[config.mk]
export PLATFORM = ihp-sg13g2
export DESIGN_NAME = set_time_ctrl
export DESIGN_NICKNAME = d
export VERILOG_FILES = /design/src/rtl/set_time_pkg.sv /design/src/rtl/btn_debounce.sv /design/src/rtl/set_time_ctrl.sv
export SDC_FILE = /design/constraint.sdc
export NUM_CORES = 1
export LEC_CHECK = 0
export BUFFER_PORTS_ARGS = -buffer_cell sg13g2_buf_2
export CAP_MARGIN = 0
export CELL_PAD_IN_SITES_DETAIL_PLACEMENT = 1
export CELL_PAD_IN_SITES_GLOBAL_PLACEMENT = 1
export CORE_UTILIZATION = 41
export DETAILED_ROUTE_END_ITERATION = 7
export PLACE_DENSITY_LB_ADDON = 0.25
export SYNTH_ARGS = -nofsm -noshare
export SYNTH_HDL_FRONTEND = slang
export SYNTH_SLANG_ARGS = --single-unit
[constraint.sdc]
create_clock -name clk -period 1.33 [get_ports clk]
set_input_delay 0.133 -clock clk [delete_from_list [all_inputs] [get_ports clk]]
set_output_delay 0.133 -clock clk [all_outputs]
set_load 0.1 [all_outputs]
[src/rtl/set_time_pkg.sv]
// Shared types, digit limits and edit-position encoding for the HH:MM time-setting controller.
package set_time_pkg;

    typedef enum logic [1:0] {
        ST_IDLE   = 2'd0,
        ST_EDIT   = 2'd1,
        ST_COMMIT = 2'd2
    } state_e;

    localparam logic [3:0] HT_MAX    = 4'd2;
    localparam logic [3:0] HU_MAX    = 4'd9;
    localparam logic [3:0] HU_MAX_20 = 4'd3;
    localparam logic [3:0] MT_MAX    = 4'd5;
    localparam logic [3:0] MU_MAX    = 4'd9;

    localparam logic [1:0] POS_HT = 2'd3;
    localparam logic [1:0] POS_HU = 2'd2;
    localparam logic [1:0] POS_MT = 2'd1;
    localparam logic [1:0] POS_MU = 2'd0;

    // Hours units are capped at 3 once hours tens reaches 2 (no 24:xx and above).
    function automatic logic [3:0] digit_max(input logic [1:0] pos, input logic [3:0] ht);
        logic [3:0] lim;
        case (pos)
            POS_HT:  lim = HT_MAX;
            POS_HU:  lim = (ht == HT_MAX) ? HU_MAX_20 : HU_MAX;
            POS_MT:  lim = MT_MAX;
            default: lim = MU_MAX;
        endcase
        return lim;
    endfunction

    function automatic logic [3:0] clip_digit(input logic [3:0] d, input logic [3:0] lim);
        return (d > lim) ? 4'd0 : d;
    endfunction

endpackage

[src/rtl/btn_debounce.sv]
// Raw button conditioning: 2-FF synchronizer, stability counter and registered rising-edge pulse.
module btn_debounce #(
    parameter int unsigned DEBOUNCE_CYCLES = 16
) (
    input  logic clk,
    input  logic reset_,
    input  logic btn_i,
    output logic press_o
);

    localparam int unsigned CntW = $clog2(DEBOUNCE_CYCLES + 1);
    localparam logic [CntW-1:0] CntLast = CntW'(DEBOUNCE_CYCLES - 1);

    logic            sync1_q, sync2_q;
    logic            level_d, level_q;
    logic            level_prev_q;
    logic [CntW-1:0] cnt_d, cnt_q;
    logic            pulse_d, pulse_q;

    always_comb begin
        cnt_d   = '0;
        level_d = level_q;
        // Any sample matching the accepted level restarts the stability count.
        if (sync2_q != level_q) begin
            if (cnt_q == CntLast) begin
                level_d = ~level_q;
            end else begin
                cnt_d = cnt_q + CntW'(1);
            end
        end
        pulse_d = level_q & ~level_prev_q;
    end

    always_ff @(posedge clk or negedge reset_) begin
        if (!reset_) begin
            sync1_q      <= 1'b0;
            sync2_q      <= 1'b0;
            level_q      <= 1'b0;
            level_prev_q <= 1'b0;
            cnt_q        <= '0;
            pulse_q      <= 1'b0;
        end else begin
            sync1_q      <= btn_i;
            sync2_q      <= sync1_q;
            level_q      <= level_d;
            level_prev_q <= level_q;
            cnt_q        <= cnt_d;
            pulse_q      <= pulse_d;
        end
    end

    assign press_o = pulse_q;

endmodule

[src/rtl/set_time_ctrl.sv]
// Button-driven HH:MM edit controller: snapshots the running time, edits it digit by digit,
// and strobes load to commit the edited digits.
module set_time_ctrl
    import set_time_pkg::*;
#(
    parameter int unsigned DEBOUNCE_CYCLES = 16
) (
    input  logic       clk,
    input  logic       reset_,
    input  logic       btn_mode,
    input  logic       btn_next,
    input  logic       btn_inc,
    input  logic [3:0] Dig0,
    input  logic [3:0] Dig1,
    input  logic [3:0] Dig2,
    input  logic [3:0] Dig3,
    output logic [3:0] DigB0,
    output logic [3:0] DigB1,
    output logic [3:0] DigB2,
    output logic [3:0] DigB3,
    output logic       prg,
    output logic [1:0] edit_pos,
    output logic       load
);

    logic mode_p, next_p, inc_p;

    btn_debounce #(.DEBOUNCE_CYCLES(DEBOUNCE_CYCLES)) u_db_mode (
        .clk     (clk),
        .reset_  (reset_),
        .btn_i   (btn_mode),
        .press_o (mode_p)
    );

    btn_debounce #(.DEBOUNCE_CYCLES(DEBOUNCE_CYCLES)) u_db_next (
        .clk     (clk),
        .reset_  (reset_),
        .btn_i   (btn_next),
        .press_o (next_p)
    );

    btn_debounce #(.DEBOUNCE_CYCLES(DEBOUNCE_CYCLES)) u_db_inc (
        .clk     (clk),
        .reset_  (reset_),
        .btn_i   (btn_inc),
        .press_o (inc_p)
    );

    state_e           state_d, state_q;
    logic [1:0]       pos_d, pos_q;
    logic [3:0][3:0]  digb_d, digb_q;
    logic             prg_d, prg_q;
    logic             load_d, load_q;
    logic [3:0]       sel_digit;
    logic [3:0]       sel_max;

    assign sel_digit = digb_q[pos_q];
    assign sel_max   = digit_max(pos_q, digb_q[POS_HT]);

    always_comb begin
        state_d = state_q;
        pos_d   = pos_q;
        digb_d  = digb_q;
        unique case (state_q)
            ST_IDLE: begin
                if (mode_p) begin
                    state_d        = ST_EDIT;
                    pos_d          = POS_HT;
                    digb_d[POS_HT] = clip_digit(Dig3, HT_MAX);
                    digb_d[POS_HU] = clip_digit(Dig2, digit_max(POS_HU, digb_d[POS_HT]));
                    digb_d[POS_MT] = clip_digit(Dig1, MT_MAX);
                    digb_d[POS_MU] = clip_digit(Dig0, MU_MAX);
                end
            end
            ST_EDIT: begin
                if (mode_p) begin
                    state_d = ST_IDLE;
                    pos_d   = POS_HT;
                end else if (next_p) begin
                    if (pos_q == POS_MU) begin
                        state_d = ST_COMMIT;
                        pos_d   = POS_HT;
                    end else begin
                        pos_d = pos_q - 2'd1;
                    end
                end else if (inc_p) begin
                    digb_d[pos_q] = (sel_digit >= sel_max) ? 4'd0 : sel_digit + 4'd1;
                    // Stepping hours tens to 2 must pull an over-range hours units back to 3.
                    if ((pos_q == POS_HT) && (digb_d[POS_HT] == HT_MAX) &&
                        (digb_q[POS_HU] > HU_MAX_20)) begin
                        digb_d[POS_HU] = HU_MAX_20;
                    end
                end
            end
            ST_COMMIT: begin
                state_d = ST_IDLE;
            end
            default: begin
                state_d = ST_IDLE;
                pos_d   = POS_HT;
            end
        endcase
        prg_d  = (state_d == ST_EDIT);
        load_d = (state_d == ST_COMMIT);
    end

    always_ff @(posedge clk or negedge reset_) begin
        if (!reset_) begin
            state_q <= ST_IDLE;
            pos_q   <= POS_HT;
            digb_q  <= '0;
            prg_q   <= 1'b0;
            load_q  <= 1'b0;
        end else begin
            state_q <= state_d;
            pos_q   <= pos_d;
            digb_q  <= digb_d;
            prg_q   <= prg_d;
            load_q  <= load_d;
        end
    end

    assign DigB0    = digb_q[POS_MU];
    assign DigB1    = digb_q[POS_MT];
    assign DigB2    = digb_q[POS_HU];
    assign DigB3    = digb_q[POS_HT];
    assign prg      = prg_q;
    assign edit_pos = pos_q;
    assign load     = load_q;

endmodule

[ihp-sg13g2_excerpts/config.mk]
# Some lines of ihp-sg13g2/config.mk
# A value set with ?= is a default, which the design's own settings replace.
export DONT_USE_CELLS += \
sg13g2_lgcp_1 \
sg13g2_sighold \
sg13g2_slgcp_1 \
sg13g2_dfrbp_2
export IO_PLACER_V ?= Metal2
export IO_PLACER_H ?= Metal3
export CORE_MARGIN ?= 17.5
export PLACE_DENSITY ?= 0.65
export MIN_ROUTING_LAYER    ?= Metal2
export MAX_ROUTING_LAYER    ?= Metal5
[ihp-sg13g2_excerpts/tech.lef]
# Some lines of ihp-sg13g2/lef/sg13g2_tech.lef
LAYER Metal2
  TYPE ROUTING ;
  DIRECTION VERTICAL ;
  PITCH 0.48 ;
  WIDTH 0.20 ;
END Metal2
LAYER Metal3
  TYPE ROUTING ;
  DIRECTION HORIZONTAL ;
  PITCH 0.42 ;
  WIDTH 0.20 ;
END Metal3
LAYER Metal4
  TYPE ROUTING ;
  DIRECTION VERTICAL ;
  PITCH 0.48 ;
  WIDTH 0.20 ;
END Metal4
LAYER Metal5
  TYPE ROUTING ;
  DIRECTION HORIZONTAL ;
  PITCH 0.42 ;
  WIDTH 0.20 ;
END Metal5
# Some lines of ihp-sg13g2/lef/sg13g2_stdcell.lef
SITE CoreSite
  CLASS CORE ;
  SIZE 0.48 BY 3.78 ;
END CoreSite
[ihp-sg13g2_excerpts/setRC.tcl]
# Some lines of ihp-sg13g2/setRC.tcl
# Resistance in kohm and capacitance in pF, per um of wire. Final timing uses extracted values instead.
set_layer_rc -layer Metal2 -resistance 2.53519E-03 -capacitance 1.69121E-04
set_layer_rc -layer Metal3 -resistance 1.54329E-03 -capacitance 1.82832E-04
set_layer_rc -layer Metal4 -resistance 6.31424E-04 -capacitance 1.66454E-04
set_layer_rc -layer Metal5 -resistance 6.84051E-04 -capacitance 8.57431E-05
set_wire_rc -signal -resistance 2.07259E-03 -capacitance 1.73072E-04
set_wire_rc -clock -resistance 2.48603E-03 -capacitance 1.44812E-04
[ihp-sg13g2_excerpts/cells.lib]
/* Excerpt of the cell library that the flow read, with its values unchanged. Cells: for some kinds
   of gate, the type with the most instances after synthesis of the first run. It also covers part
   of the worst setup path after layout of the first run. Delay tables are given for some arcs of
   that path, cut to the rows and columns near its slews and loads. Where several tables fit an
   arc's edges, the slowest sets its delay; tables that set no delay on this path are left out.
   Further tables are examples, with their first few index points only. Other cells, attributes and
   tables are omitted. */
/* ihp-sg13g2/lib/sg13g2_stdcell_typ_1p20V_25C.lib */
library (sg13g2_stdcell_typ_1p20V_25C) {
  delay_model : table_lookup;
  capacitive_load_unit (1,pf);
  leakage_power_unit : "1pW";
  time_unit : "1ns";
  voltage_unit : "1V";
  input_threshold_pct_fall : 50;
  input_threshold_pct_rise : 50;
  nom_temperature : 25;
  nom_voltage : 1.2;
  output_threshold_pct_fall : 50;
  output_threshold_pct_rise : 50;
  slew_lower_threshold_pct_fall : 20;
  slew_lower_threshold_pct_rise : 20;
  slew_upper_threshold_pct_fall : 80;
  slew_upper_threshold_pct_rise : 80;
  operating_conditions (sg13g2_stdcell_typ_1p20V_25C) {
    process : 1;
    temperature : 25;
    voltage : 1.2;
  }
  lu_table_template (TIMING_DELAY_7x7ds1) {
    variable_1 : input_net_transition;
    variable_2 : total_output_net_capacitance;
  }
  power_lut_template (passive_POWER_7x1ds1) {
    variable_1 : input_transition_time;
  }
  cell (sg13g2_a21o_2) {
    area : 14.5152;
    pin (X) {
      direction : "output";
      function : "((A1*A2)+B1)";
      max_capacitance : 0.6;
      timing () {
        related_pin : "B1";
        timing_sense : positive_unate;
        timing_type : combinational;
        when : "(A1 * !A2)";
        cell_rise (TIMING_DELAY_7x7ds1) {
          index_1 ("0.174, 0.3294");
          index_2 ("0.001, 0.0468, 0.078");
          values ( \
            "0.116477, 0.192599, 0.236003", \
            "0.149992, 0.231848, 0.275204" \
          );
        }
      }
    }
    pin (A1) {
      direction : "input";
      capacitance : 0.00289873;
    }
    pin (A2) {
      direction : "input";
      capacitance : 0.00289238;
    }
    pin (B1) {
      direction : "input";
      capacitance : 0.00274853;
    }
  }
  cell (sg13g2_a21oi_1) {
    area : 9.072;
    cell_leakage_power : 114.477;
    pin (Y) {
      direction : "output";
      function : "!((A1*A2)+B1)";
      max_capacitance : 0.3;
    }
    pin (A1) {
      direction : "input";
      capacitance : 0.00301392;
    }
    pin (A2) {
      direction : "input";
      capacitance : 0.00304949;
    }
    pin (B1) {
      direction : "input";
      capacitance : 0.00287829;
    }
  }
  cell (sg13g2_buf_1) {
    area : 7.2576;
    pin (X) {
      direction : "output";
      function : "A";
      max_capacitance : 0.3;
      timing () {
        related_pin : "A";
        timing_sense : positive_unate;
        timing_type : combinational;
        cell_fall (TIMING_DELAY_7x7ds1) {
          index_1 ("0.0186, 0.0966");
          index_2 ("0.001, 0.0234");
          values ( \
            "0.0526983, 0.107891", \
            "0.0854813, 0.142136" \
          );
        }
      }
    }
    pin (A) {
      direction : "input";
      capacitance : 0.00226339;
    }
  }
  cell (sg13g2_buf_4) {
    area : 14.5152;
    pin (X) {
      direction : "output";
      function : "A";
      max_capacitance : 1.2;
      timing () {
        related_pin : "A";
        timing_sense : positive_unate;
        timing_type : combinational;
        cell_rise (TIMING_DELAY_7x7ds1) {
          index_1 ("0.0186, 0.0966");
          index_2 ("0.001, 0.0936");
          values ( \
            "0.0708627, 0.146472", \
            "0.112562, 0.189354" \
          );
        }
      }
    }
    pin (A) {
      direction : "input";
      capacitance : 0.00370215;
    }
  }
  cell (sg13g2_dfrbpq_1) {
    area : 48.9888;
    cell_leakage_power : 510.516;
    pin (Q) {
      direction : "output";
      function : "IQ";
      max_capacitance : 0.3;
    }
    pin (CLK) {
      direction : "input";
      capacitance : 0.00276968;
      internal_power () {
        rise_power (passive_POWER_7x1ds1) {
          index_1 ("0.0186, 0.0966, 0.174");
          values ( \
            "0.0110468, 0.0106605, 0.0106869" \
          );
        }
      }
    }
    pin (D) {
      direction : "input";
      capacitance : 0.00141962;
    }
    pin (RESET_B) {
      direction : "input";
      capacitance : 0.00508666;
    }
    ff (IQ,IQN) {
      clear : "RESET_B'";
      clocked_on : "CLK";
      next_state : "D";
    }
  }
  cell (sg13g2_dfrbpq_2) {
    area : 50.8032;
    pin (Q) {
      direction : "output";
      function : "IQ";
      max_capacitance : 0.6;
      timing () {
        related_pin : "CLK";
        timing_sense : non_unate;
        timing_type : rising_edge;
        cell_rise (TIMING_DELAY_7x7ds1) {
          index_1 ("0.0186, 0.0966, 0.174");
          index_2 ("0.001, 0.0468");
          values ( \
            "0.167479, 0.239245", \
            "0.205028, 0.276785", \
            "0.230715, 0.302456" \
          );
        }
      }
    }
    pin (CLK) {
      direction : "input";
      capacitance : 0.00277906;
    }
    pin (D) {
      direction : "input";
      capacitance : 0.00142328;
    }
    pin (RESET_B) {
      direction : "input";
      capacitance : 0.00513072;
    }
    ff (IQ,IQN) {
      clear : "RESET_B'";
      clocked_on : "CLK";
      next_state : "D";
    }
  }
  cell (sg13g2_mux2_1) {
    area : 18.144;
    pin (X) {
      direction : "output";
      function : "(!S*A0)+(S*A1)";
      max_capacitance : 0.3;
      timing () {
        related_pin : "A0";
        timing_sense : positive_unate;
        timing_type : combinational;
        cell_rise (TIMING_DELAY_7x7ds1) {
          index_1 ("0.0186, 0.0966, 0.174");
          index_2 ("0.001, 0.0234");
          values ( \
            "0.0777625, 0.147273", \
            "0.112718, 0.182556", \
            "0.136505, 0.207222" \
          );
        }
      }
    }
    pin (A0) {
      direction : "input";
      capacitance : 0.00278055;
    }
    pin (A1) {
      direction : "input";
      capacitance : 0.00288461;
    }
    pin (S) {
      direction : "input";
      capacitance : 0.00505031;
    }
  }
  cell (sg13g2_mux4_1) {
    area : 38.1024;
    pin (X) {
      direction : "output";
      function : "(A0*(!S0*!S1))+(A1*(S0*!S1))+(A2*(!S0*S1))+(A3*(S0*S1))";
      max_capacitance : 0.3;
      timing () {
        related_pin : "S0";
        timing_sense : negative_unate;
        timing_type : combinational;
        when : "(A2 * !A3 * S1)";
        cell_fall (TIMING_DELAY_7x7ds1) {
          index_1 ("0.0186, 0.0966");
          index_2 ("0.001, 0.0234");
          values ( \
            "0.194835, 0.275779", \
            "0.234428, 0.315231" \
          );
        }
      }
    }
    pin (A0) {
      direction : "input";
      capacitance : 0.0027824;
    }
    pin (A1) {
      direction : "input";
      capacitance : 0.00275974;
    }
    pin (A2) {
      direction : "input";
      capacitance : 0.00278105;
    }
    pin (A3) {
      direction : "input";
      capacitance : 0.00284281;
    }
    pin (S0) {
      direction : "input";
      capacitance : 0.00824878;
    }
    pin (S1) {
      direction : "input";
      capacitance : 0.00501805;
    }
  }
  cell (sg13g2_nor2_1) {
    area : 7.2576;
    cell_leakage_power : 82.9235;
    pin (Y) {
      direction : "output";
      function : "!(A+B)";
      max_capacitance : 0.3;
    }
    pin (A) {
      direction : "input";
      capacitance : 0.00304068;
    }
    pin (B) {
      direction : "input";
      capacitance : 0.00291906;
    }
  }
  cell (sg13g2_nor4_1) {
    area : 10.8864;
    pin (Y) {
      direction : "output";
      function : "!(A+B+C+D)";
      max_capacitance : 0.3;
      timing () {
        related_pin : "B";
        timing_sense : negative_unate;
        timing_type : combinational;
        cell_rise (TIMING_DELAY_7x7ds1) {
          index_1 ("0.0186, 0.0966");
          index_2 ("0.001, 0.0234");
          values ( \
            "0.110973, 0.377816", \
            "0.136035, 0.404107" \
          );
        }
      }
    }
    pin (A) {
      direction : "input";
      capacitance : 0.00298675;
    }
    pin (B) {
      direction : "input";
      capacitance : 0.003003;
    }
    pin (C) {
      direction : "input";
      capacitance : 0.00297233;
    }
    pin (D) {
      direction : "input";
      capacitance : 0.00283259;
    }
  }
  cell (sg13g2_o21ai_1) {
    area : 9.072;
    cell_leakage_power : 126.64;
    pin (Y) {
      direction : "output";
      function : "!((A1+A2)*B1)";
      max_capacitance : 0.3;
    }
    pin (A1) {
      direction : "input";
      capacitance : 0.00337155;
    }
    pin (A2) {
      direction : "input";
      capacitance : 0.0033406;
    }
    pin (B1) {
      direction : "input";
      capacitance : 0.00320963;
    }
  }
}
# The excerpt's cells in the synthesized netlist of the first run

Cells by type:

| library cell                  | count | area (µm²) |
|---|---|---|
| dfrbpq_1                      | 49    | 2400.5 |
| nor2_1                        | 40    | 290.3 |
| o21ai_1                       | 19    | 172.4 |
| a21oi_1                       | 18    | 163.3 |
| mux2_1                        | 11    | 199.6 |
| nor4_1                        | 7     | 76.2 |
| buf_1                         | 4     | 29.0 |
| buf_4                         | 3     | 43.5 |
| mux4_1                        | 2     | 76.2 |
| a21o_2                        | 1     | 14.5 |
| types not in the excerpt (21) | 113   | 1115.5 |
| total                         | 267   | 4581.0 |

# Cell delays on the worst setup path of the routed design of the first run

With extracted wires. A load is pins plus wire; the timer also models wire resistance, so a delay can differ from the table's value at that load.

Kind: register -> register
Clock arrival at the launching flip-flop: 0.2380 ns

Arc by arc:

| library cell | timing arc | transitions  | input wire delay (ns) | input transition (ns) | load capacitance (pF) | arc delay (ns) | arrival at the output (ns) |
|---|---|---|---|---|---|---|---|
| dfrbpq_2     | CLK to Q   | rise to rise | 0.0000                | 0.0542                | 0.0214                | 0.2166         | 0.4546 |
| buf_4        | A to X     | rise to rise | 0.0001                | 0.0555                | 0.0466                | 0.1279         | 0.5826 |
| mux4_1       | S0 to X    | rise to fall | 0.0005                | 0.0619                | 0.0171                | 0.2748         | 0.8579 |
| buf_1        | A to X     | fall to fall | 0.0002                | 0.0831                | 0.0179                | 0.1222         | 0.9802 |
| nor4_1       | B to Y     | fall to rise | 0.0002                | 0.0644                | 0.0087                | 0.2173         | 1.1977 |
| a21o_2       | B1 to X    | rise to rise | 0.0001                | 0.2070                | 0.0342                | 0.1794         | 1.3772 |
| a21o_1       | A1 to X    | rise to rise | 0.0003                | 0.0847                | 0.0057                | 0.1260         | 1.5036 |
| mux2_1       | A0 to X    | rise to rise | 0.0001                | 0.0386                | 0.0020                | 0.0898         | 1.5934 |

Data arrival time: 1.5934 ns
Data required time: 1.4553 ns
Setup slack: -0.1381 ns

==> results by group, run 1 <==
Run status
  – Status: finished, violations left
  – Violated checks: negative setup slack

Floorplan
  – Horiz. Die Dim: 141 µm
  – Core area: 0.0107 mm²
  – Num rows: 27
  – N_taps: 0
  – Num ports: 41
  – Initial Util: 42.7%
  – Die Y: 141 µm
  – Total die area: 0.0198 mm²

Clock network
  – Root buffer cell: buf_4
  – # clock sinks: 49
  – Clk Latency, worst-skew pair: 0.24 ns
  – Total CTS buffers: 9
  – Htree depth: 3
  – Clock Path Buffers: 2
  – Clock slew at reported path FFs: 0.05 ns
  – CTS tree: done

Setup path
  – Startpoint types: register
  – Crit path DAT: 1.59 ns
  – Setup CP Type: register to register
  – CP Data Required Time: 1.46 ns
  – Critical path fanouts, max: 8
  – Setup crit end kind: register

Synthesis
  – Mapped Area: 0.00458 mm²
  – Synthesized instance count: 267
  – #FFs+latches synth: 49
  – Synth Net Count: 288
  – Yosys warning count: 1
  – Main synth FF type: dfrbpq_1
  – Post-synthesis sequential area ratio: 52.4%
  – Netlist cell types: 31
  – Synthesized area per cell: 17.2 µm²

Layout
  – Share of layout cells above drive strength 1: 23.5%
  – Non-filler instance count after layout: 374
  – Design area: 0.00560 mm²
  – P&R area growth vs syn: 22.2%
  – Fin nets: 390
  – ANT cells: 0

Power and ir drop
  – Net Sw Frac: 16.8%
  – Peak supply drop: 4.53 mV
  – Power share of the clock group: 21.9%
  – Logic gate share of total power: 6.0%
  – Register share of total power: 72.1%
  – Sw Pwr: 0.470 mW
  – Leak: 309 nW
  – Power Total: 2.79 mW
  – Pwr Density: 498 mW/mm²
  – Cell internal pwr: 2.32 mW

STA
  – Final Max Slew Viols: 0
  – Worst Max-Slew Pin Slew: 0.256 ns
  – Final setup margin: -0.138 ns
  – Final period util: 110%
  – Final setup vio count: 9
  – Unrepaired setup endpoints after global routing: true
  – Tmin final: 1.47 ns
  – FMAX: 681 MHz
  – Fin Clk Skew: 0.00662 ns
  – Slew margin rel.: 89.8%
  – Fin. Hold Viols: 0
  – TNS Setup: -0.745 ns
  – Max-fanout violation count: 0

Drt
  – Via count: 2264
  – ANT nets after route: 0
  – Highest routed layer: Metal4
  – Pre-antenna DRT Iters: 4
  – Routed length on Metal3: 4330 µm
  – Metal2 WL: 5730 µm
  – DR vias/cell: 6.05
  – WL final: 10300 µm
  – # DRC: 0
  – Initial DRC Count: 148
  – Drt wl/cell: 27.6 µm
  – WL Metal4: 246 µm

Global route
  – GRT Residual Overflow: 0
  – Initial antenna violation count: 0
  – First-pass GRT wire length: 16200 µm
  – Largest net degree at the start of global routing: 9
  – Vias in the first global route: 2449
  – Tot GR Track Use: 7.42%

Placed design
  – Routability congestion estimate: 0.464
  – Post-DP Area: 0.00523 mm²
  – Placed insts: 346
  – # port buffers: 39
  – Dpl ws: -0.145 ns
  – DP HPWL: 7900 µm

Hold path
  – Hold Crit Class: input port to asynchronous set/reset pin

Flow run
  – Max-Cap Viols: 0
-- metrics by stage --
step	util [%]	hold WS [ns]
floorplan	-	0.165
global placement	48.7	0.184
detailed placement	48.7	0.185
CTS	51.4	0.109
global route	52.2	0.102
finish	52.2	0.116
-- kinds of logic after synthesis --
family | share of synthesized area (%)
other cells | 0.158
flops | 52.4
simple gates | 21.7
buf+inv | 3.80
mux | 6.02
xor+xnor | 4.44
compound gates | 11.5
-- power groups by stage --
stage,combinational (mW),clock (mW),sequential [mW]
2_1_floorplan,0.0621,0,2.06
4_1_cts,0.164,0.634,2.01
3_3_place_gp,0.152,0,2.04
6_report,0.166,0.612,2.01
3_5_place_dp,0.155,0,2.04
5_1_grt,0.184,0.686,2.01
-- cell usage after synthesis (3+ instances only) --
cell      count  area share [%]
dfrbpq_1     49              52
and2_1        5            0.99
xor2_1        7             2.2
nor2b_1      12             2.4
xnor2_1       7             2.2
a21oi_1      18             3.6
nand2b_1      6             1.2
buf_4         3            0.95
nand4_1       6             1.4
nand3_1       5            0.99
or2_1         6             1.2
a21o_1        5             1.4
nor4_1        7             1.7
mux2_1       11             4.4
inv_1        11             1.3
a22oi_1       9             2.1
nor2_1       40             6.3
nand2_1      15             2.4
nor3_1        9             1.8
o21ai_1      19             3.8
buf_1         4            0.63
-- layout by cell type (no fill, tap or decap), drive strengths merged --
master	synthesis	layout
dfrbpq	49	49
mux2	11	11
nand3	5	5
xnor2	7	7
inv	11	18
and3	2	2
o21ai	19	19
nand2b	6	6
a21o	6	6
xor2	7	7
a221oi	1	1
buf	10	107
nand2	16	16
tielo	1	1
nor3	9	9
and2	5	5
nor2	40	40
nor2b	12	12
or2	6	6
nand4	6	6
a22oi	9	9
mux4	2	2
dlygate4sd3	0	3
nor4	7	7
a21oi	18	18
or4	1	1
nand3b	1	1
-- worst paths after layout --
check | slack (ns) | cells past startpoint | endpoint | startpoint
worst max-delay path | -0.14 | 7 | DigB2[2] | edit_pos[1]
worst min-delay path | 0.12 | 1 | u_db_next.sync1_q | reset_
worst max register to register | -0.14 | 7 | DigB2[2] | edit_pos[1]
worst min register to register | 0.20 | 0 | u_db_mode.sync2_q | u_db_mode.sync1_q
max in group asynchronous | 0.73 | 3 | DigB3[3] | reset_
min in group clk | 0.12 | 3 | DigB1[1] | Dig1[1]
-- metal layers --
metal / track usage, % / vias up
Metal1: - / 1171
Metal2: 19.6 / 1051
Metal3: 11.0 / 42
Metal4: 0.212 / 0
Metal5: 0 / -
-- critical path: stages (launching register included) --
cell and delay, ns:
dfrbpq_2 0.22, buf_4 0.13, mux4_1 0.27, buf_1 0.12, nor4_1 0.22, a21o_2 0.18
a21o_1 0.13, mux2_1 0.09
-- repair_timing --
item                                   in CTS  in global routing
setup buffers                               4                  6
resized for setup                          11                  5
setup endpoints to repair                  13                 13
endpoints found under the hold margin       3                  0
pin swaps                                   5                 10
hold buffers                                3                  0
-- layout make-up --
type	instances	area, µm²
Timing Repair Buffer	101	871
Fill cell	753	5130
Clock inverter	7	38.1
Multi-Input combinational cell	196	2060
Tie cell	1	7.26
Clock buffer	9	131
Inverter	11	61.7
Sequential cell	49	2430
-- flip-flops by register name (all words and copies together) (netlist names), 2 cells and up --
name,count
u_db_next.cnt_q,5
u_db_mode.cnt_q,5
DigB2,4
DigB1,3
DigB3,4
u_db_inc.cnt_q,5
edit_pos,2
DigB0,4
Note: power is estimated with default switching activity, not from simulation.
==> run 2, diff against run 1 <==
PLACE_DENSITY = 0.81   (was not set)
PLACE_DENSITY_LB_ADDON = not set   (was 0.25)
==> run 2 against run 1 <==
- the flow still finishes with violations (negative setup slack)
- setup slack about the same
- clock skew is 0.0026 ns lower
- cell count rose by 1.6%
- critical path depth increased by 2
- worst hold slack gained 0.015 ns
- wire length increased by 5.4%
- largest cell class unchanged
==> results by group, run 2 (synthesized netlist as in run 1, its figures left out) <==
Floorplan
  – Die Y: 141 µm
  – Total die area: 0.0198 mm²
  – Num rows: 27
  – Core area: 0.0107 mm²
  – N_taps: 0
  – Initial Util: 42.7%
  – Num ports: 41
  – Horiz. Die Dim: 141 µm

Layout
  – P&R area growth vs syn: 24.0%
  – Most common cell after layout, fill and taps aside: buf_1
  – Largest regs: u_db_inc.cnt_q x5, u_db_mode.cnt_q x5, u_db_next.cnt_q x5
  – Most frequent cells in the layout: buf_1, buf_2, nor2_1
  – Share of layout cells above drive strength 1: 25.3%
  – Fin nets: 396
  – ANT cells: 0
  – Non-filler instance count after layout: 380
  – Design area: 0.00568 mm²
  – Post-layout util: 53.0%

Setup path
  – Startpoint types: register
  – Setup crit end kind: register
  – CP Data Required Time: 1.45 ns
  – Crit path to: DigB2[0]
  – Crit path cell chain: buf_8, mux2_1, nand2_1, o21ai_1, buf_1, nor4_2, a21o_2, a21o_1, a21o_1
  – R2R Path End: DigB2[0]
  – Worst R2R Path Depth: 9
  – CP Launch Point: edit_pos[1]
  – Most frequent CP cell: a21o_1
  – Slowest stage delay, CP: 0.24 ns
  – Slowest cell on the critical path: dfrbpq_2
  – Reg2Reg Setup Slack: -0.14 ns
  – Crit path DAT: 1.59 ns
  – Setup CP Type: register to register
  – FF-to-FF Start: edit_pos[1]
  – Critical path fanouts, max: 7

Drt
  – # DRC: 0
  – WL Metal4: 399 µm
  – Drt wl/cell: 28.6 µm
  – ANT nets after route: 0
  – Routed length on Metal3: 4590 µm
  – Initial DRC Count: 132
  – DR vias/cell: 6.16
  – Metal2 WL: 5870 µm
  – WL final: 10900 µm
  – Via count: 2342
  – Pre-antenna DRT Iters: 4

STA
  – Slew margin rel.: 88.6%
  – Final Max Slew Viols: 0
  – Fin Hold WS: 0.131 ns
  – Final period util: 110%
  – TNS Setup: -1.08 ns
  – Fin Clk Skew: 0.00403 ns
  – Final setup vio count: 14
  – Fin. Hold Viols: 0
  – Unrepaired setup endpoints after global routing: true
  – FMAX: 681 MHz
  – Tmin final: 1.47 ns
  – Worst Max-Slew Pin Slew: 0.287 ns
  – Final setup margin: -0.138 ns
  – Max-fanout violation count: 0

Global route
  – Largest net degree at the start of global routing: 9
  – Vias in the first global route: 2446
  – GRT Residual Overflow: 0
  – Tot GR Track Use: 7.79%
  – Initial antenna violation count: 0
  – First-pass GRT wire length: 16800 µm

Power and ir drop
  – Leak: 307 nW
  – Net Sw Frac: 16.6%
  – Sw Pwr: 0.462 mW
  – Pwr Density: 490 mW/mm²
  – Logic gate share of total power: 6.2%
  – Register share of total power: 72.3%
  – Peak supply drop: 3.30 mV
  – Cell internal pwr: 2.32 mW
  – Power share of the clock group: 21.5%
  – Power Total: 2.78 mW

Placed design
  – Placed insts: 340
  – Dpl ws: -0.150 ns
  – # port buffers: 39
  – Routability congestion estimate: 0.518
  – Post-DP Area: 0.00520 mm²
  – DP HPWL: 7870 µm

Clock network
  – Total CTS buffers: 9
  – CTS tree: done
  – Htree depth: 3
  – Clock Path Buffers: 2
  – Clock slew at reported path FFs: 0.05 ns
  – Root buffer cell: buf_4
  – Clk Latency, worst-skew pair: 0.23 ns
  – # clock sinks: 49

Hold path
  – Worst Hold Depth: 3
  – Worst hold start: Dig0[2]
  – Hold Crit Class: input port to register

Flow run
  – Max-Cap Viols: 0

Run status
  – Violated checks: negative setup slack
  – Status: finished, violations left
[run 2: worst min-delay path by stage]
stage,slack (ns),end
4_1_cts,0.11,DigB0[2]
3_3_place_gp,0.19,u_db_mode.sync2_q
5_1_grt,0.12,u_db_mode.sync1_q
2_1_floorplan,0.17,u_db_inc.sync1_q
3_5_place_dp,0.18,u_db_mode.sync2_q
6_report,0.13,DigB0[2]
[run 2: repair_timing]
item                                    4_1_cts  5_1_grt
setup buffers                                17        5
pin swaps                                    14        9
endpoints found under the setup margin       13       14
endpoints found under the hold margin         3        0
hold buffers                                  3        0
resized for setup                            12        8
[run 2: per-layer routing]
metal | track usage (%) | vias up | share of wire [%]
Metal1 | - | 1182 | -
Metal2 | 20.8 | 1099 | 54
Metal3 | 11.5 | 61 | 42
Metal4 | 0 | 0 | 3.7
Metal5 | 0 | - | 0
[run 2: cell type report]
cell class | count | area (µm²)
clock buffer | 9 | 131
clock inverter | 7 | 38.1
fill | 720 | 5050
inverter | 11 | 61.7
multi-input combinational | 196 | 2090
sequential | 49 | 2430
tie | 1 | 7.26
timing repair buffer | 107 | 924
[run 2: worst max-delay path, delay by kind of cell, from the launching register on]
kind	cells	cell delay, ns
simple gates	2	0.20
mux	1	0.18
flops	1	0.24
buf+inv	2	0.21
compound gates	4	0.51
[run 2: power groups by stage]
stage               registers, mW  clock network, mW  logic, mW
finish                       2.01              0.599      0.172
global placement             2.04                  0      0.157
global route                 2.01              0.673      0.187
CTS                          2.01              0.625      0.170
floorplan                    2.06                  0     0.0621
detailed placement           2.04                  0      0.160
==> run 3, diff against run 2 <==
ABC_AREA = 1   (was not set)
ABC_CLOCK_PERIOD_IN_PS = 1330   (was not set)
CORE_UTILIZATION = 40   (was 41)
PLACE_DENSITY = 0.82   (was 0.81)
==> run 3 against run 2 <==
- the flow still finishes with violations (negative setup slack)
- combinational power rose by 33%
- sequential share of layout area rose by 2.7 points
- clock-buffer cell count did not move
- global-route usage fell by 1.1 points
- flip-flop and latch count did not move
- wire length fell by 17%
- register-to-register slack improved by 0.04 ns
- worst hold slack got worse by 0.019 ns
- critical path depth rose by 6
- core utilization fell by 2.5 points
==> results by group, run 3 <==
Run status
  – Status: finished, violations left
  – Violated checks: negative setup slack

Layout
  – Share of layout cells above drive strength 1: 26.8%
  – Largest regs: u_db_inc.cnt_q x5, u_db_mode.cnt_q x5, u_db_next.cnt_q x5
  – ANT cells: 0
  – Fin nets: 400
  – P&R area growth vs syn: 22.9%
  – Fill cell count: 761
  – Most common cell after layout, fill and taps aside: inv_1
  – Post-layout util: 50.5%
  – Most frequent cells in the layout: inv_1, buf_1, buf_2
  – Non-filler instance count after layout: 384

Synthesis
  – Main synth FF type: dfrbpq_1
  – Synthesized instance count: 283
  – Post-synthesis sequential area ratio: 55.2%
  – Synth cell count leaders: dfrbpq_1, nand2_1, inv_1, nor2_1, a21oi_1
  – #FFs+latches synth: 49
  – Netlist cell types: 24
  – Top cell type's share of synthesized area: 55.2%
  – Area contributors post-synth: dfrbpq_1, nand2_1, inv_1
  – Top-count cell post-synth: dfrbpq_1
  – Largest area contributor in the netlist: dfrbpq_1
  – Synth Net Count: 304
  – Synthesized area per cell: 15.4 µm²
  – Mapped Area: 0.00435 mm²
  – Yosys warning count: 1

Drt
  – DR vias/cell: 5.65
  – Pre-antenna DRT Iters: 4
  – # DRC: 0
  – WL final: 9050 µm
  – ANT nets after route: 0
  – Drt wl/cell: 23.6 µm
  – Via count: 2170
  – Initial DRC Count: 154

Setup path
  – Critical path fanouts, max: 7
  – Startpoint types: register
  – Setup crit end kind: register
  – Setup CP Type: register to register
  – CP Data Required Time: 1.45 ns
  – CP Launch Point: edit_pos[0]
  – FF-to-FF Start: edit_pos[0]
  – Worst R2R Path Depth: 15
  – R2R Path End: DigB2[2]
  – Reg2Reg Setup Slack: -0.1 ns
  – Crit path DAT: 1.55 ns

Floorplan
  – Num ports: 41
  – Core area: 0.0106 mm²
  – Die Y: 139 µm
  – Total die area: 0.0194 mm²
  – Initial Util: 41.1%
  – N_taps: 0
  – Horiz. Die Dim: 139 µm
  – Num rows: 27

Clock network
  – Htree depth: 3
  – Root buffer cell: buf_4
  – Total CTS buffers: 9
  – Clk Latency, worst-skew pair: 0.24 ns
  – CTS tree: done
  – # clock sinks: 49
  – Clock Path Buffers: 2
  – Clock slew at reported path FFs: 0.05 ns

Global route
  – Initial antenna violation count: 0
  – Vias in the first global route: 2209
  – First-pass GRT wire length: 14400 µm
  – Largest net degree at the start of global routing: 9
  – GRT Residual Overflow: 0
  – Tot GR Track Use: 6.67%

Placed design
  – Dpl ws: -0.113 ns
  – # port buffers: 39
  – Routability congestion estimate: 0.472
  – Placed insts: 349
  – DP HPWL: 7030 µm

STA
  – Tmin final: 1.43 ns
  – Slew margin rel.: 89.5%
  – FMAX: 700 MHz
  – Unrepaired setup endpoints after global routing: true
  – Final Max Slew Viols: 0
  – TNS Setup: -0.655 ns
  – Fin Clk Skew: 0.00812 ns
  – Final setup vio count: 12
  – Final setup margin: -0.0983 ns
  – Final period util: 107%
  – Max-fanout violation count: 0
  – Worst Max-Slew Pin Slew: 0.264 ns
  – Fin. Hold Viols: 0

Flow run
  – Max-Cap Viols: 0

Hold path
  – Hold Crit Class: input port to register
  – Worst Hold Depth: 3
  – Hold Crit Endpoint: DigB1[0]
  – Worst hold start: Dig1[0]

Power and ir drop
  – Peak supply drop: 3.43 mV
  – Pwr Density: 531 mW/mm²
  – Power Total: 2.83 mW
  – Leak: 314 nW
## run 3: cell count changes in the layout (fill, tap and decap cells not counted), moves of 9 or more
| cell | delta |
|---|---|
| nand2_2 | +15 |
| mux2_1 | -11 |
| buf_2 | -9 |
| inv_1 | +28 |
| buf_1 | -10 |
| nand2_1 | +24 |
## run 3: metal layers
metal   global-route usage [%]  routed length [µm]  up-vias
Metal1                       -                   -     1137
Metal5                       0                   0        -
Metal4                   0.121                 356        0
Metal2                    18.2                5200      966
Metal3                    9.50                3500       67
## run 3: power breakdown
group	internal [mW]	switching (mW)
combinational	0.0819	0.147
clock	0.266	0.347
sequential	1.97	0.0172
total	2.32	0.511
## run 3: worst max-delay path by stage
stage | cells past startpoint | slack, ns | end
3_3_place_gp | 14 | -0.05 | DigB1[2]
2_1_floorplan | 14 | 0.007 | DigB2[3]
4_1_cts | 14 | -0.07 | DigB2[2]
3_5_place_dp | 14 | -0.11 | DigB1[2]
5_1_grt | 14 | -0.23 | DigB2[2]
6_report | 15 | -0.1 | DigB2[2]
## run 3: logic make-up after synthesis
kind of cell    count (synthesis)  share of synthesized area [%]
xor+xnor                        9                           3.01
compound gates                 40                           9.05
simple gates                  136                           26.1
other cells                     1                          0.167
flops                          49                           55.2
buf+inv                        48                           6.43
## run 3: per-stage QoR
stage / cell area, µm² / hold slack, ns
2_1_floorplan: 4390 / 0.165
3_3_place_gp: 4960 / 0.185
3_5_place_dp: 4960 / 0.185
4_1_cts: 5240 / 0.0984
5_1_grt: 5340 / 0.116
6_report: 5340 / 0.112
## run 3: repair_timing
item                       4_1_cts  5_1_grt
setup buffers                    8       11
hold endpoints to repair         3        0
setup endpoints to repair       11       13
pin swaps                       16       11
gates resized for setup          8        9
hold buffers                     3        0
## run 3: layout make-up
| class | count | area (µm²) | share of cell area, % |
|---|---|---|---|
| flip-flops and latches | 49 | 2430 | 45.5 |
| multi-input cells | 185 | 1700 | 31.9 |
| repair buffers | 86 | 740 | 13.9 |
| inverters | 47 | 290 | 5.44 |
| clock buffers | 9 | 131 | 2.45 |
| clock inverters | 7 | 38.1 | 0.714 |
| tie cells | 1 | 7.26 | 0.136 |
## run 3: worst max-delay path, cell delays in order (launching register included)
cell and delay (ns):
dfrbpq_2 0.26, inv_8 0.05, nand2_2 0.05, nor2b_2 0.04, nor2_2 0.07, nand2_2 0.09, nand2_2 0.05, nand2_2 0.05
nand3_1 0.06, nand2_1 0.07, nand2_2 0.06, buf_2 0.09, nand2_2 0.07, o21ai_1 0.12, nand3_1 0.13, nand2_1 0.06
